File: config.mk
export PLATFORM = asap7
export DESIGN_NAME = fifo_stream_reader
export DESIGN_NICKNAME = d
export VERILOG_FILES = /design/src/rtl/fifo_stream_reader.sv
export SDC_FILE = /design/constraint.sdc
export NUM_CORES = 1
export LEC_CHECK = 0
export ABC_AREA = 0
export BUFFER_PORTS_ARGS = -buffer_cell BUFx2_ASAP7_75t_R
export CAP_MARGIN = 20
export CORE_UTILIZATION = 30
export CORNER = TC
export DETAILED_ROUTE_END_ITERATION = 8
export PLACE_DENSITY = 0.54
export SLEW_MARGIN = 10
export SYNTH_ARGS = -nofsm -noshare
export SYNTH_HDL_FRONTEND = slang
export SYNTH_SLANG_ARGS = --single-unit
File: constraint.sdc
# times in ps, capacitances in fF
create_clock -name rclk -period 560 [get_ports rclk]
set_input_delay 112 -clock rclk [delete_from_list [all_inputs] [get_ports rclk]]
set_output_delay 112 -clock rclk [all_outputs]
set_load 2 [all_outputs]
File: src/rtl/fifo_stream_reader.sv
// fifo_stream_reader: turns the FIFO r_en/empty/data_out read port into a valid/ready stream
// through a 3-entry prefetch buffer whose head is entry 0.
module fifo_stream_reader #(
    parameter int DATA_WIDTH = 8
) (
    input  logic                  rclk,
    input  logic                  rrst_n,
    input  logic                  fifo_empty,
    input  logic [DATA_WIDTH-1:0] fifo_data_out,
    output logic                  fifo_r_en,
    input  logic                  flush,
    output logic                  m_valid,
    output logic [DATA_WIDTH-1:0] m_data,
    input  logic                  m_ready,
    output logic [1:0]            level
);
    logic [DATA_WIDTH-1:0] ent_q [3];
    logic [DATA_WIDTH-1:0] ent_d [3];
    logic [1:0]            count_q;
    logic [1:0]            count_d;
    logic                  inflight_q;
    logic                  push;
    logic                  pop;
    logic [1:0]            idx;

    // words already held plus the one on its way must leave room, so a push never overflows
    assign fifo_r_en = rrst_n && !fifo_empty && !flush && (({1'b0, count_q} + {2'b0, inflight_q}) < 3'd3);
    assign pop       = m_valid && m_ready;
    assign push      = inflight_q && !flush;
    assign m_valid   = count_q != 2'd0;
    assign m_data    = ent_q[0];
    assign level     = count_q;

    // entries beyond count are kept at zero, so the head reads 0 whenever the buffer is empty
    always_comb begin
        ent_d[0] = pop ? ent_q[1] : ent_q[0];
        ent_d[1] = pop ? ent_q[2] : ent_q[1];
        ent_d[2] = pop ? '0 : ent_q[2];
        idx      = count_q - {1'b0, pop};
        for (int i = 0; i < 3; i++)
            if (push && idx == 2'(i)) ent_d[i] = fifo_data_out;
        count_d  = count_q + {1'b0, push} - {1'b0, pop};
        if (flush) begin
            count_d = '0;
            for (int i = 0; i < 3; i++) ent_d[i] = '0;
        end
    end

    always_ff @(posedge rclk or negedge rrst_n) begin
        if (!rrst_n) begin
            for (int i = 0; i < 3; i++) ent_q[i] <= '0;
            count_q    <= '0;
            inflight_q <= 1'b0;
        end else begin
            assert (!(push && !pop && count_q == 2'd3));
            for (int i = 0; i < 3; i++) ent_q[i] <= ent_d[i];
            count_q    <= count_d;
            inflight_q <= fifo_r_en;
        end
    end
endmodule

# After elaboration in Yosys (flattened, before gate mapping)
# Index checks and enable logic that the tools add are counted.
classes:
  order_cmp: 1
  add_sub_neg: 4
  muxes: 8
  n_eq_ne: 2
  reduce_logical: 15
ops:
  columns: ["operator", "count"]
  rows:
  - ["$mux 8", 6]
  - ["$mux 24", 1]
  - ["$reduce_bool 3->1", 3]
  - ["$logic_and 1x1->1", 8]
  - ["$sub 2x1->2", 2]
  - ["$add 2x1->3", 1]
  - ["$lt 3x2->1 const B", 1]
  - ["$add 2x1->2", 1]
  - ["$eq 2x1->1 const B", 1]
  - ["$eq 2x2->1 const B", 1]
  - ["$logic_not 1->1", 2]
  - ["$logic_not 2->1", 1]
  - ["$mux 2", 1]
  - ["$reduce_bool 2->1", 1]
word_totals:
  regBits: 27

# Depth between registers and ports, before layout
# Gate-level depths: netlist (run 1).
depth:
  word_depth: 7
  depth_mapped: 6
  ltp_nobuf: 4

# Worst setup path after synthesis (run 1)
# Ideal clock, no wire load.
synth_timing:
  kind: "input to output"
  from: "in flush"
  to: "out fifo_r_en"
  cell_stages: 3
  t_required_ps: 448.0
  arrival_time_ps: 194.7
  slack_ps: 253.3
  cell_sequence: "INVx1 -> BUFx2 -> AND4x1"
synth_via:
  elab_chain_len: 3
synth_rtl:
  columns: ["element", "line", "rtl"]
  rows:
  - ["from (decl)", "11", "input logic flush,"]
  - ["$logic_not 1->1", "27", "assign fifo_r_en = rrst_n && !fifo_empty && !flush && (({1'b0, count_q} + {2'b0, inflight_q}) < 3'd3);"]
  - ["$logic_and 1x1->1 (2 in series)", "27", null]
  - ["to (decl)", "10", "output logic fifo_r_en,"]
# Every way passes these cells.

# Worst setup path in the final report (run 1)
layout_timing:
  from: "reg count_q[0] (netlist: level[0])"
  to: "out m_valid"
layout_via:
  elab_chain_len: 1
layout_rtl:
  columns: ["element", "line", "rtl"]
  rows:
  - ["from (decl)", "19", "logic [1:0] count_q;"]
  - ["from (signal assigned)", "57", "count_q <= count_d;"]
  - ["$reduce_bool 2->1", "30", "assign m_valid = count_q != 2'd0;"]
  - ["to (decl)", "12", "output logic m_valid,"]
# Every way passes these cells.

==> summary.txt, run 1 <==
Synthesis
  • Most common cell in the netlist: INVx1
  • Netlist Area Pre-Place: 23.2 um2
  • Sequential share of the synthesized area: approximately 44%
  • FF+latch count, synth: 27
  • Commonest register cell after synthesis: DFFASRHQNx1
  • Synth cell count leaders: 28 x INVx1, 27 x DFFASRHQNx1, 18 x AND4x1
  • Synth top area share: ~44%
  • Synth area leader: DFFASRHQNx1
  • Post-synthesis cell count: 157
  • Ys async rst share: 100%
  • Synth unique cells: 26
  • Ys Warns: 1
  • Mean post-synth cell area: 0.148 um2
  • Synth area leaders: DFFASRHQNx1 44%, AND4x1 7.9%, AO221x2 5.5%

CTS
  • CTS tree: built
  • Clock Path Buffers: 2
  • Clk Latency, worst-skew pair: about 51 ps
  • Sinks on the clock net: 27
  • Cts bufs inserted: 3
  • CTS Root Cell: BUFx2
  • Hold_buf cts: 0
  • Worst-path clk slew: around 46 ps
  • Post-CTS setup buffer count: 0
  • Resized Gates After CTS: 0
  • H-tree levels: 1

Drt
  • Vias/cell: slightly below 6
  • Final antenna-violating net count: 0
  • M2 WL: 176 um
  • Routed length on M4: ~31 um
  • Vias: between 1.5k and 2k
  • DR WL M3: between 150 and 200 um
  • Per-cell routed wire length: between 1.5 and 2 um
  • DRC viols: 0
  • First DRT Iteration DRCs: 26
  • DR pass1 iterations: 3
  • Post-Route WL: between 400 and 500 um

Critical path
  • Crit path max-delay cell type: DFFASRHQNx1
  • Crit path largest cell delay: about 100 ps
  • Delay-heaviest family, CP: flip-flops
  • CP arrival: approximately 260 ps
  • Worst Setup Start Kind: flip-flop
  • Crit path buffers/inverters: 1
  • CP required: roughly 450 ps
  • Crit end category: primary output
  • Kind of critical path: reg2out
  • Crit-path cells: NAND2x1, BUFx2
  • Crit-path max FO: 11

Placement
  • Dpl hpwl: ~330 um
  • Place WS: just under 200 ps
  • Routability congestion estimate: between 0.5 and 0.6
  • I/O Buffers: 24

Floorplan
  • Starting Density: between 30% and 40%
  • IO Pins: 25
  • Die width: ~11 um
  • Die height: 10.8 um
  • Cell Rows: 32
  • Core Box Area: between 70 and 80 um2
  • Die ar.: approximately 120 um2

Pwr
  • Pwr Total: between 70 and 80 uW
  • Leakage: around 0.019 uW
  • Maximum vdd drop: ~0.73 mV
  • PD cells: about 2700 nW/um2

STA
  • Post-route setup slack: 191 ps
  • Final Hold Vio Count: 0
  • Final worst path period share: 65.8%
  • Unrepaired setup endpoints after global routing: no
  • Worst-Margin Slew: around 120 ps
  • Setup_tns: 0 ps
  • Fmax: roughly 2700 MHz
  • Slew Limit Fails: 0
  • Final setup vio count: 0
  • Post-layout min period: 369 ps
  • Worst Skew: 3.97 ps
  • Max transition margin: between 60% and 70%

Finish
  • Share of post-route cells with drive strength above 1: a little under a third
  • Antenna cells: 0
  • Area Overhead vs Synth: 16.3%
  • Final nets: about 210
  • Final Util: 35.7%
  • Total of fill cells in the finished design: slightly below 400

Min path
  • Hold Path Class: reg2reg

Run status
  • Status: finished clean

Global route
  • GR Overflow Total: 0
  • GRT Util Overall: under 10%
  • Largest net degree at the start of global routing: 29
  • First-pass GRT wire length: about 690 um
  • Vias in the first global route: about 1.5k

Flow run
  • Max-cap violations: 0
-- cells in the final DEF (no fill, tap or decap) --
cell type and count:
AO22x2 8, OAI21x1 2, INVx1 28, AND2x2 1
AOI21x1 11, XNOR2x2 1, BUFx2 27, NAND3x1 1
AND3x1 2, NAND2x1 3, AND4x1 18, INVx3 1
NOR2x2 3, OR2x6 1, OAI22x1 8, TIEHIx1 27
XOR2x2 1, BUFx10 1, AO221x2 8, AO21x1 4
OR3x1 2, DFFASRHQNx1 27, BUFx3 1, OA21x2 1
OA211x2 8
-- power breakdown --
| part | leakage, uW | internal (uW) | switching [uW] |
|---|---|---|---|
| sequential | 0.00380 | 31.0 | 0.531 |
| combinational | 0.0145 | 3.50 | 8.87 |
| clock | 0.000512 | 13.1 | 17.1 |
| total | 0.0188 | 47.6 | 26.5 |
-- layout make-up --
type	instances	area (um2)	area share (%)
well taps	64	1.87	6.92
clock buffers	4	0.423	1.57
tie cells	27	1.18	4.38
repair buffers	25	1.84	6.81
inverters	29	1.30	4.81
multi-input cells	83	10.1	37.6
flip-flops and latches	27	10.2	37.9
-- flip-flops by register name (all words and copies together) (netlist names) --
| name | cells |
|---|---|
| level | 2 |
| inflight_q | 1 |
| m_data | 8 |
| ent_q | 16 |
-- metal layers --
metal / part of all wire, % / GRT usage, %
M7: 0 / 0
M6: 0 / 0
M5: 4.5 / 2.22
M4: 7.3 / 1.18
M3: 46 / 8.68
M2: 42 / 11.4
-- final timing paths --
kind                            slack (ps)             startpoint                     to  cells past startpoint
worst min-delay path                    54  m_data[7]$_DFFE_PN0P_  m_data[7]$_DFFE_PN0P_                      1
min in group asynchronous               71                 rrst_n   ent_q[4]$_DFFE_PN0P_                      1
worst max register to register         292     level[0]$_DFF_PN0_  ent_q[15]$_DFFE_PN0P_                      4
max in group asynchronous              459                 rrst_n   ent_q[9]$_DFFE_PN0P_                      1
worst max-delay path                   191     level[0]$_DFF_PN0_                m_valid                      2
worst min register to register          54  m_data[7]$_DFFE_PN0P_  m_data[7]$_DFFE_PN0P_                      1
-- through the flow --
step                      hold WS, ps  cells  cell area [um2]
after detailed placement         57.4    255             26.6
after floorplan                  55.1    183             24.3
after global routing             57.3    259             27.0
after global placement           57.0    255             26.6
after CTS                        55.1    259             27.0
final                            54.1    259             27.0
-- worst register-to-register path, stage by stage, from the launching register on --
cell         delay (ps)
DFFASRHQNx1         101
NAND2x1              45
NOR2x2               30
OAI21x1              41
AO221x2              38
-- logic make-up after synthesis --
family | after synthesis | share of synthesized area [%]
AO/OA/AOI/OAI | 50 | 28.1
buffers and inverters | 46 | 11.9
AND/OR/NAND/NOR | 31 | 14.3
flip-flops | 27 | 44.1
XOR/XNOR | 2 | 1.38
other | 1 | 0.189
Note: power is estimated with default switching activity, not from simulation.
==> run 2, diff against run 1 <==
--- a/config.mk
+++ b/config.mk
@@ -5,13 +5,13 @@
 export SDC_FILE = /design/constraint.sdc
 export NUM_CORES = 1
 export LEC_CHECK = 0
-export ABC_AREA = 0
+export ABC_AREA = 1
 export BUFFER_PORTS_ARGS = -buffer_cell BUFx2_ASAP7_75t_R
 export CAP_MARGIN = 20
 export CORE_UTILIZATION = 30
 export CORNER = TC
 export DETAILED_ROUTE_END_ITERATION = 8
-export PLACE_DENSITY = 0.54
+export PLACE_DENSITY = 0.55
 export SLEW_MARGIN = 10
 export SYNTH_ARGS = -nofsm -noshare
 export SYNTH_HDL_FRONTEND = slang
==> constraint.sdc (replaced) <==
# times in ps, capacitances in fF
create_clock -name rclk -period 320 [get_ports rclk]
set_input_delay 64 -clock rclk [delete_from_list [all_inputs] [get_ports rclk]]
set_output_delay 64 -clock rclk [all_outputs]
set_load 2 [all_outputs]
==> run 2 against run 1 <==
Net effect: critical path depth is 2 higher; global-route usage down 0.60 points; flip-flop and latch count stayed put; combinational power rose to 5.6 times the previous value; clock skew rose by 0.35 ps; non-clock buffer count up 4; sequential share of layout area decreased by 3.1 points; via count is 0.98% lower; die area up 8.0%; design area is 8.8% higher; hold slack worse by 27 ps; critical endpoint is now fifo_r_en; largest power group is now combinational cells.
==> summary.txt, run 2 <==
Run status
  • Status: finished clean

STA
  • Worst-Margin Slew: approximately 110 ps
  • Slew Limit Fails: 0
  • Setup_tns: 0 ps
  • Final worst path period share: between 90% and 100%
  • Final Hold Vio Count: 0
  • Final setup vio count: 0
  • Post-route setup slack: ~22 ps
  • Max transition margin: around 67%
  • Worst Skew: approximately 4.3 ps
  • Unrepaired setup endpoints after global routing: no
  • Post-layout min period: roughly 300 ps
  • Fmax: 3360 MHz

Finish
  • Area of the multi-input gates: roughly 12 um2
  • Register area: 10.2 um2
  • Most common cell after layout, fill and taps aside: OAI21x1
  • Area Overhead vs Synth: 15.2%
  • Final nets: between 200 and 250
  • Biggest register: ent_q
  • Total of fill cells in the finished design: between 400 and 500
  • Most frequent cells in the layout: 29 x OAI21x1, 28 x BUFx2, 27 x DFFASRHQNx1, 27 x TIEHIx1
  • Number of flip-flops in the largest register: 16
  • Final Util: 35.9%
  • Antenna cells: 0
  • Share of post-route cells with drive strength above 1: between 20% and 30%

CTS
  • Post-CTS setup buffer count: 0
  • Sinks on the clock net: 27
  • Resized Gates After CTS: 0
  • Worst-path clk slew: approximately 44 ps
  • Clk Latency, worst-skew pair: between 50 and 60 ps
  • Cts bufs inserted: 3
  • CTS tree: built
  • H-tree levels: 1
  • Hold_buf cts: 0
  • CTS Root Cell: BUFx2
  • Clock Path Buffers: 2

Synthesis
  • Netlist Area Pre-Place: ~25 um2
  • Synth area leader: DFFASRHQNx1
  • Commonest register cell after synthesis: DFFASRHQNx1
  • Synth area leaders: DFFASRHQNx1 40%, OAI21x1 13%, NOR2x1 8.9%
  • Synth unique cells: 25
  • Synth top area share: between 40% and 50%
  • Adder and majority cell fraction of the synthesized area: 0%
  • Most common cell in the netlist: OAI21x1
  • Sequential share of the synthesized area: 40.2%
  • Synth cell count leaders: 29 x OAI21x1, 27 x DFFASRHQNx1, 26 x INVx1, 26 x NOR2x1, 20 x NAND2x1
  • Ys Warns: 1
  • Compound-Gate Fraction of Synth Area: between 20% and 30%
  • FF+latch count, synth: 27
  • Mean post-synth cell area: between 0.1 and 0.15 um2
  • Simple-Gate Fraction of Synth Area: between 20% and 30%
  • Xor and xnor area share after synthesis: 0.630%
  • Post-synthesis cell count: roughly 190
  • Ys async rst share: between 90% and 100%
  • Largest family of logic cells by synthesized area: simple AND/OR/NAND/NOR gates

Critical path
  • CP required: approximately 260 ps
  • Worst Setup Start Kind: flip-flop
  • Crit-path max FO: 10
  • Delay-heaviest family, CP: flip-flops
  • Crit-path cells: BUFx3, AND2x2, OA211x2, BUFx2
  • CP arrival: about 230 ps
  • Crit path largest cell delay: between 60 and 70 ps
  • Crit path buffers/inverters: 2
  • Kind of critical path: reg2out
  • Crit end category: primary output
  • Crit path max-delay cell type: DFFASRHQNx1

Pwr
  • Maximum vdd drop: 1.58 mV
  • PD cells: ~5800 nW/um2
  • Leakage: approximately 0.021 uW
  • Pwr Total: around 170 uW

Flow run
  • Max-cap violations: 0

Floorplan
  • Die ar.: about 130 um2
  • Starting Density: 31.1%
  • Die width: 11.2 um
  • Core Box Area: about 80 um2
  • Die height: about 11 um
  • Cell Rows: 33
  • IO Pins: 25

Global route
  • GRT Util Overall: 4.15%
  • GR Overflow Total: 0
  • Largest net degree at the start of global routing: 28
  • First-pass GRT wire length: 683 um
  • Vias in the first global route: around 1.5k

Drt
  • Final antenna-violating net count: 0
  • Post-Route WL: between 300 and 400 um
  • DR WL M3: 176 um
  • DRC viols: 0
  • Vias/cell: a little over 5
  • Vias: about 1.5k
  • Routed length on M4: approximately 17 um
  • Per-cell routed wire length: 1.32 um
  • First DRT Iteration DRCs: 17
  • M2 WL: between 150 and 200 um
  • DR pass1 iterations: 3

Placement
  • Place WS: 57.6 ps
  • Dpl hpwl: around 320 um
  • I/O Buffers: 24
  • Routability congestion estimate: around 0.51

Min path
  • Hold Path Class: in2reg
run 2: cell types whose count changed in the layout (fill, tap and decap cells not counted), moves of 6 or more:
cell / delta
AND4x1: -18
AO22x2: -8
OA211x2: -7
NAND2x1: +17
NOR2x1: +26
AO221x2: -8
OAI21x1: +27
AOI21x1: -8
OR3x1: +6
run 2: path summary, 6_finish.rpt:
| kind | from | end | slack (ps) | cells past startpoint |
|---|---|---|---|---|
| min in group asynchronous | rrst_n | ent_q[1]$_DFFE_PN0P_ | 36 | 2 |
| max in group asynchronous | rrst_n | level[0]$_DFF_PN0_ | 257 | 2 |
| hold reg to reg | ent_q[4]$_DFFE_PN0P_ | ent_q[4]$_DFFE_PN0P_ | 56 | 1 |
| setup / recovery | level[0]$_DFF_PN0_ | fifo_r_en | 22 | 4 |
| hold / removal | flush | level[0]$_DFF_PN0_ | 27 | 2 |
| setup reg to reg | level[0]$_DFF_PN0_ | ent_q[1]$_DFFE_PN0P_ | 58 | 6 |
run 2: layer usage:
| metal | GRT usage, % | vias up | share of wire, % |
|---|---|---|---|
| M2 | 10.4 | 826 | 46 |
| M3 | 7.55 | 43 | 45 |
| M5 | 1.68 | 0 | 4.4 |
| M4 | 0.742 | 16 | 4.4 |
| M6 | 0 | 0 | 0 |
| M7 | 0 | - | 0 |
| M1 | - | 634 | - |
run 2: final cells by class:
type,instances,share of cell area [%]
multi-input combinational,112,40.9
sequential,27,34.9
timing repair buffer,29,7.65
tap,66,6.56
inverter,30,4.97
tie,27,4.02
clock buffer,4,0.994
run 2: cell families (layout without fill, tap and decap cells):
| kind of cell | after synthesis | in the layout |
|---|---|---|
| compound gates | 43 | 43 |
| xor+xnor | 1 | 1 |
| buf+inv | 45 | 63 |
| flops | 27 | 27 |
| other cells | 1 | 27 |
| simple gates | 68 | 68 |
run 2: where the power goes:
group          internal, uW  switching, uW  total (uW)  leakage (uW)
Sequential             59.0           1.25        60.2       0.00381
Combinational          21.8           48.0        69.8        0.0168
Clock                  12.8           28.8        41.6      0.000273
Total                  93.6           78.0         172        0.0208
run 2: through the flow:
step	cells	hold slack, ps	cell area [um2]
final	295	26.8	29.3
after global routing	295	25.2	29.3
after CTS	295	25.7	29.3
after detailed placement	291	58.1	29.1
after global placement	291	57.7	29.1
after floorplan	211	42.8	26.6
